**src/rtl/shift_register_pkg.sv**
```systemverilog
// Shared encodings for the shift register unit: transfer modes and FSM states.
package shift_register_pkg;

  typedef enum logic [1:0] {
    MODE_PIPO = 2'b00,
    MODE_PISO = 2'b01,
    MODE_SIPO = 2'b10,
    MODE_SISO = 2'b11
  } RegMode;

  typedef enum logic {
    ST_IDLE = 1'b0,
    ST_RUN  = 1'b1
  } UnitState;

endpackage

```
**src/rtl/shift_register_tick_divider.sv**
```systemverilog
// Tick-rate divider: one-cycle tick every DIV board clocks, and a divided
// clock that inverts on each tick. Kept standalone so other board blocks can reuse it.
module tick_divider #(
  parameter int DIV = 100000000
) (
  input  logic clkIn,
  input  logic rstnIn,
  output logic tick,
  output logic clkOut
);

  localparam int CNT_W = (DIV > 1) ? $clog2(DIV) : 1;
  localparam logic [CNT_W-1:0] CNT_MAX = CNT_W'(DIV - 1);

  logic [CNT_W-1:0] cnt;

  assign tick = (cnt == CNT_MAX);

  // Free-running counter; wraps on the tick cycle and flips the divided clock.
  always_ff @(posedge clkIn) begin
    if (!rstnIn) begin
      cnt    <= '0;
      clkOut <= 1'b0;
    end else if (tick) begin
      cnt    <= '0;
      clkOut <= ~clkOut;
    end else begin
      cnt <= cnt + 1'b1;
    end
  end

endmodule

```
**src/rtl/shift_register_unit.sv**
```systemverilog
// Parametrised board register: PIPO/SISO act on divider ticks while idle,
// PISO/SIPO run as framed transfers with a start/busy/done handshake.
module shift_register_unit
  import shift_register_pkg::*;
#(
  parameter int WIDTH     = 8,
  parameter int DIV       = 100000000,
  parameter bit LSB_FIRST = 1'b1
) (
  input  logic             clkIn,
  input  logic             rstnIn,
  output logic             clkOut,
  input  logic [1:0]       mode,
  input  logic             start,
  input  logic [WIDTH-1:0] regIn,
  input  logic             bitIn,
  output logic [WIDTH-1:0] regOut,
  output logic             bitOut,
  output logic             busy,
  output logic             done
);

  localparam int CNT_W = $clog2(WIDTH + 1);
  localparam logic [CNT_W-1:0] LAST_BIT = CNT_W'(WIDTH - 1);

  UnitState         state, stateNext;
  RegMode           modeSel;
  logic             tick;
  logic             serialIn;
  logic             frameSipo, frameSipoNext;
  logic             doneNext;
  logic [CNT_W-1:0] bitCnt, bitCntNext;
  logic [WIDTH-1:0] sh, shNext, shShifted, regOutNext;

  tick_divider #(.DIV(DIV)) uDivider (
    .clkIn  (clkIn),
    .rstnIn (rstnIn),
    .tick   (tick),
    .clkOut (clkOut)
  );

  assign modeSel = RegMode'(mode);
  assign busy    = (state == ST_RUN);
  assign bitOut  = LSB_FIRST ? sh[0] : sh[WIDTH-1];

  // Serial feed: bitIn for SIPO frames and idle SISO, zeros behind a PISO frame.
  always_comb begin
    serialIn = 1'b0;
    if (state == ST_RUN) begin
      serialIn = frameSipo ? bitIn : 1'b0;
    end else if (modeSel == MODE_SISO) begin
      serialIn = bitIn;
    end
  end

  // One-position shift in the configured direction.
  always_comb begin
    shShifted = sh;
    if (LSB_FIRST) begin
      shShifted = {serialIn, sh[WIDTH-1:1]};
    end else begin
      shShifted = {sh[WIDTH-2:0], serialIn};
    end
  end

  // Next-state and datapath: a start in IDLE beats a coincident tick, and the
  // frame mode is captured at start so mode changes during RUN are ignored.
  always_comb begin
    stateNext     = state;
    shNext        = sh;
    bitCntNext    = bitCnt;
    regOutNext    = regOut;
    frameSipoNext = frameSipo;
    doneNext      = 1'b0;
    case (state)
      ST_IDLE: begin
        if (start && (modeSel == MODE_PISO)) begin
          shNext        = regIn;
          bitCntNext    = '0;
          frameSipoNext = 1'b0;
          stateNext     = ST_RUN;
        end else if (start && (modeSel == MODE_SIPO)) begin
          bitCntNext    = '0;
          frameSipoNext = 1'b1;
          stateNext     = ST_RUN;
        end else if (tick) begin
          if (modeSel == MODE_PIPO) begin
            regOutNext = regIn;
          end else if (modeSel == MODE_SISO) begin
            shNext = shShifted;
          end
        end
      end
      ST_RUN: begin
        if (tick) begin
          shNext     = shShifted;
          bitCntNext = bitCnt + 1'b1;
          if (bitCnt == LAST_BIT) begin
            stateNext = ST_IDLE;
            doneNext  = 1'b1;
            if (frameSipo) begin
              regOutNext = shShifted;
            end
          end
        end
      end
    endcase
  end

  // State and datapath registers; reset aborts any frame without a done pulse.
  always_ff @(posedge clkIn) begin
    if (!rstnIn) begin
      state     <= ST_IDLE;
      sh        <= '0;
      bitCnt    <= '0;
      regOut    <= '0;
      frameSipo <= 1'b0;
      done      <= 1'b0;
    end else begin
      state     <= stateNext;
      sh        <= shNext;
      bitCnt    <= bitCntNext;
      regOut    <= regOutNext;
      frameSipo <= frameSipoNext;
      done      <= doneNext;
    end
  end

endmodule

```
**config.mk**
```make
export PLATFORM = ihp-sg13g2
export DESIGN_NAME = shift_register_unit
export DESIGN_NICKNAME = d
export VERILOG_FILES = /design/src/rtl/shift_register_pkg.sv /design/src/rtl/shift_register_tick_divider.sv /design/src/rtl/shift_register_unit.sv
export SDC_FILE = /design/constraint.sdc
export NUM_CORES = 1
export LEC_CHECK = 0
export ABC_AREA = 0
export BUFFER_PORTS_ARGS = -buffer_cell sg13g2_buf_2
export CAP_MARGIN = 10
export CORE_MARGIN = 25
export CORE_UTILIZATION = 53
export DETAILED_ROUTE_END_ITERATION = 16
export GPL_TIMING_DRIVEN = 0
export PLACE_DENSITY = 0.84
export SLEW_MARGIN = 20
export SYNTH_ARGS = -nofsm -noshare
export SYNTH_HDL_FRONTEND = slang
export SYNTH_HIERARCHICAL = 1
export SYNTH_SLANG_ARGS = --single-unit
```
**constraint.sdc**
```tcl
create_clock -name clkIn -period 1.4 [get_ports clkIn]
set_input_delay 0.07 -clock clkIn [delete_from_list [all_inputs] [get_ports clkIn]]
set_output_delay 0.07 -clock clkIn [all_outputs]
set_load 0.005 [all_outputs]
```
# Yosys cells after proc, flatten, opt, wreduce, memory -nomap -nowiden
# Index checks and enable logic that the tools add are counted.
# op_classes
bitwise_logic	3
eq_ne	17
add_sub_neg	2
reduce_logical	10
mux	29
# ops
op	n
$mux W8	13
$pmux W8 S2	2
$add A27 B1 Y27 const B	1
$eq A27 B27 Y1 const B	1
$ne A3 B3 Y1 const B	5
$mux W4	3
$mux W1	9
$ne A2 B2 Y1 const B	4
$pmux W4 S2	1
$reduce_and A7 Y1	1
$ne A2 B1 Y1 const B	3
$reduce_and A5 Y1	1
$add A4 B1 Y4 const B	1
$eq A2 B2 Y1 const B	2
$eq A4 B3 Y1 const B	1
$reduce_and A2 Y1	2
$not A1 Y1	3
$reduce_and A3 Y1	1
$eq A2 B1 Y1 const B	1
$logic_and A1 B1 Y1	2
$logic_not A2 Y1	1
$pmux W1 S2	1
$reduce_bool A2 Y1	1
$reduce_or A2 Y1	1
# totals
regBits	51
wordCells	69
inputBits	14

# Depth between registers and ports, before layout
# logic_depth
ltp_word	8
depth_mapped	10
depth_no_buf	8

# Cells and area by module
# Netlist, hierarchy kept.
# by_module_without_submodules
mod	area_each_um2	cells_per_inst	seq_area_each_um2	instances
tick_divider	2529.3	140	1371.7	1
shift_register_unit	2453.0	154	1126.7	1

# Worst setup path before layout
# Ideal clock, no wire load.
# synth_timing
kind	register to register
from	register uDivider.cnt[23]
to	register sh[4]
t_arrival_ns	1.396
setup_slack_ns	-0.122
n_path_buf	2
stages_incl_launch_ff	11
cell_sequence	dfrbpq_1 > and4_1 > and4_1 > nand3_1 > nor2_1 > and3_1 > a221oi_1 > buf_2 > buf_8 > a21o_1 > a21oi_1
# synth_via
elab_chain_len	3
# synth_lines
element	line	rtl
from (decl)	shift_register_tick_divider.sv:15	logic [CNT_W-1:0] cnt;
from (signal assigned)	shift_register_tick_divider.sv:28	cnt <= cnt + 1'b1;
$eq A27 B27 Y1 *	shift_register_tick_divider.sv:17	assign tick = (cnt == CNT_MAX);
named net tick	shift_register_unit.sv:28	logic tick;
$ne A3 B3 Y1 (no line) or $ne A2 B1 Y1 (tied branches)	n/a	
$reduce_and A5 Y1 (no line) *	n/a	
to (signal assigned)	shift_register_unit.sv:121	sh <= shNext;
to (decl)	shift_register_unit.sv:33	logic [WIDTH-1:0] sh, shNext, shShifted, regOutNext;
# Mark *: on every way through the listed nets, which the timed path passes. The rest lies on a longest branch.
# A chain may end at the register's enable or synchronous reset.

# Worst setup path in the final report
# layout_timing
from	register uDivider.cnt[22]
to	register regOut[2]
# layout_via
elab_chain_len	3
# layout_lines
element	line	rtl
$eq A27 B27 Y1 *	shift_register_tick_divider.sv:17	
named net tick	shift_register_unit.sv:28	
$ne A2 B2 Y1 (no line) or $ne A2 B1 Y1 (tied branches)	n/a	
$reduce_and A7 Y1 (no line) *	n/a	
to (signal assigned)	shift_register_unit.sv:123	regOut <= regOutNext;
to (decl)	shift_register_unit.sv:17	output logic [WIDTH-1:0] regOut,
# Marked as above.

==> results.json <==
{
  "status": "complete, but fails checks",
  "violations": "setup timing",
  "die_x_um": 147,
  "syn_area_mm2": 0.00498,
  "fillers": 446,
  "final.period_utilization_pct": 121,
  "area.sequential_mm2": 0.00250,
  "synthXorXnorAreaFrac_pct": 8.16,
  "synth.area.top_cells": "dfrbpq_1 (50%), xor2_1 (5.5%), nand3_1 (4.6%)",
  "cts_made_buffers": 9,
  "post_dp_cell_area_mm2": 0.00568,
  "arrival_ns": 1.81,
  "num_vias": 2339,
  "wl_per_cell_um": 22.0,
  "tightest_slew_ns": 0.329,
  "multiInputGateArea_mm2": 0.00238,
  "cp_slowest_cell": "dfrbpq_2",
  "syn_to_final_growth_pct": 24.3,
  "cp-end-kind": "flip-flop",
  "viasPerCell": 5.62,
  "maxCapViolCount": 0,
  "holdPathEnd": "uDivider/clkOut",
  "netlist_instances": 294,
  "insertion_delay_ns": 0.24,
  "synth_simple_gate_area_share_pct": 25.7,
  "hold_start": "rstnIn",
  "seq_area_frac_synth_pct": 50.1,
  "worst_setup_path_start_kind": "flip-flop",
  "start_util_pct": 54.6,
  "synthTopCellsByCount": "dfrbpq_1 (51), nor2_1 (29), nand2_1 (28), nand3_1 (25), xor2_1 (19)",
  "critPathMaxStageDelay_ns": 0.20,
  "port_buffers": 25,
  "routed_wl_um": 9160,
  "drt_iter0_drc": 181,
  "regToRegEndpoint": "regOut[2]",
  "first_global_vias": 2291,
  "irDropWorstVdd_mv": 4.16,
  "cts_root_buf": "buf_4",
  "yosys.area.top_type_share_pct": 50.1,
  "fin_worst_skew_ns": 0.00770,
  "place.gp.congestion": 0.480,
  "diodes": 0,
  "final_area_mm2": 0.00619,
  "route.detailed.drc": 0,
  "io_pins": 26,
  "hold_ws_ns": 0.0325,
  "min_period_ns": 1.69,
  "synth.area.mux_share_pct": 3.64,
  "fmax_mhz": 591,
  "cts.path.max_buffers": 2,
  "hold_path_class": "input pin to flip-flop",
  "rsz0062_at_grt": "true",
  "synth_compound_area_share_pct": 8.48,
  "grt_max_degree": 9,
  "path_class": "flip-flop to flip-flop",
  "tritoncts": "done",
  "critPathRequiredTime_ns": 1.52,
  "drtAntennaViolNets": 0,
  "placementRows": 25,
  "n_tap_cell": 0,
  "dp_hpwl_um": 6480,
  "ys_warn_count": 4,
  "crit_chain": "and4_1 -> and4_1 -> nand3_1 -> nor2_2 -> buf_8 -> buf_8 -> nand3b_1 -> nor3_2 -> nor2_2 -> mux2_1",
  "overflow": 0,
  "synth.distinct_cells": 32,
  "place_ws_ns": -0.464,
  "layout.nets": 427,
  "die-area_mm2": 0.0216,
  "clkTransAtPathRegs_ns": 0.05,
  "track_usage_pct": 5.89,
  "timing.slew.headroom_pct": 86.9,
  "drive_gt1_share_pct": 19.5,
  "critPathLaunch": "uDivider/cnt[22]",
  "maxSlewViolCount": 0,
  "synth_seq_cells": 51,
  "finalSetupViolCount": 21,
  "synth_comb_area_leader": "simple AND/OR/NAND/NOR gates",
  "drv_fanout": 0,
  "grt_first_pass_wirelength_um": 14500,
  "synth_top_area_cell": "dfrbpq_1",
  "first_pass_iters": 4,
  "p_leak_nw": 214,
  "antenna_found_initial": 0,
  "holdPathStages": 2,
  "power.density_mw_per_mm2": 440,
  "yosysMostFrequentCell": "dfrbpq_1",
  "cp_max_fo": 8,
  "timing.final.hold_violations": 0,
  "critPathBufInv": 2,
  "cts_num_sinks": 51,
  "htree_num_levels": 3,
  "finalWorstSetupSlack_ns": -0.291,
  "core_area_mm2": 0.00912,
  "r2r_start": "uDivider/cnt[22]",
  "regToRegSetupSlack_ns": -0.29,
  "die-height_um": 147,
  "cp_top_family": "simple AND/OR/NAND/NOR gates",
  "r2r_cells": 10,
  "avgSynthCellArea_um2": 16.9,
  "synth-main-ff-cell": "dfrbpq_1"
}
## flip-flops by register name, summed over array words and instances, names as in the netlist
| name | cells |
|---|---|
| sh | 8 |
| frameSipo | 1 |
| regOut | 8 |
| uDivider/clkOut | 1 |
| bitCnt | 4 |
| busy | 1 |
| done | 1 |
| uDivider/cnt | 27 |
## layout make-up
class | instances | area share, %
Clock inverter | 5 | 0.439
Sequential cell | 51 | 40.4
Buffer | 13 | 2.34
Inverter | 6 | 0.527
Clock buffer | 9 | 2.11
Timing Repair Buffer | 59 | 9.70
Multi-Input combinational cell | 222 | 38.5
Tie cell | 51 | 5.98
## per-layer routing
layer   vias to the layer above  track usage [%]  routed length, µm  share of wire (%)
Metal1                     1232                -                  -                  -
Metal2                     1032             16.7               5270                 58
Metal3                       75             7.93               3540                 39
Metal4                        0                0                347                3.8
Metal5                        -                0                  0                  0
## cell usage in the layout, fill, tap and decap left out, types with 2 or more instances in the layout
cell / instances
tiehi: 51
dfrbpq_1: 48
buf_2: 35
buf_1: 28
nor2_1: 28
nand3_1: 25
nand2_1: 23
xor2_1: 19
and2_1: 17
a21oi_1: 13
inv_1: 11
nand2b_1: 10
mux2_1: 10
buf_4: 10
o21ai_1: 9
xnor2_1: 9
a21o_1: 8
buf_8: 7
nand4_1: 7
a21oi_2: 5
nand2_2: 5
nor2b_1: 4
nor2b_2: 4
nor2_2: 4
and3_1: 3
a221oi_1: 3
nor3_2: 3
nor4_2: 3
a22oi_1: 3
and4_1: 3
dfrbpq_2: 3
nand3b_1: 2
## per-stage QoR
stage	std cells	setup TNS [ns]	power (mW)	utilization (%)
6_report	416	-4.39	2.73	67.9
5_1_grt	416	-6.15	2.81	67.9
4_1_cts	413	-3.15	2.73	66.5
3_5_place_dp	382	-5.24	2.16	62.3
3_3_place_gp	368	-2.11	2.15	61.2
2_1_floorplan	343	-0.00419	2.10	-
## worst max path at each step
stage / cells after the start / slack [ns] / to
global route: 10 / -0.37 / regOut[5]
finish: 10 / -0.29 / regOut[2]
detailed placement: 12 / -0.46 / sh[4]
CTS: 10 / -0.19 / regOut[2]
global placement: 10 / -0.20 / sh[4]
floorplan: 10 / -0.004 / sh[4]
## kinds of logic (layout without fill, tap and decap cells)
logic type / count (synthesis) / in the layout
muxes: 10 / 10
AOI/OAI and AO/OA: 41 / 41
and+or+nand+nor: 143 / 143
buffers and inverters: 19 / 92
other: 2 / 51
xor gates and xnor gates: 28 / 28
DFF: 51 / 51
## what timing repair did
action                                  CTS  global route
endpoints found under the setup margin   20            40
setup buffers                            19             7
pin swaps                                11            13
gates resized for setup                  17            18
hold buffers                              0             0
## where the power goes
part           switching, mW  internal [mW]
clock network          0.330          0.248
registers            0.00965           1.98
logic                 0.0961         0.0636
total                  0.436           2.29
(Power assumes the default switching activity.)
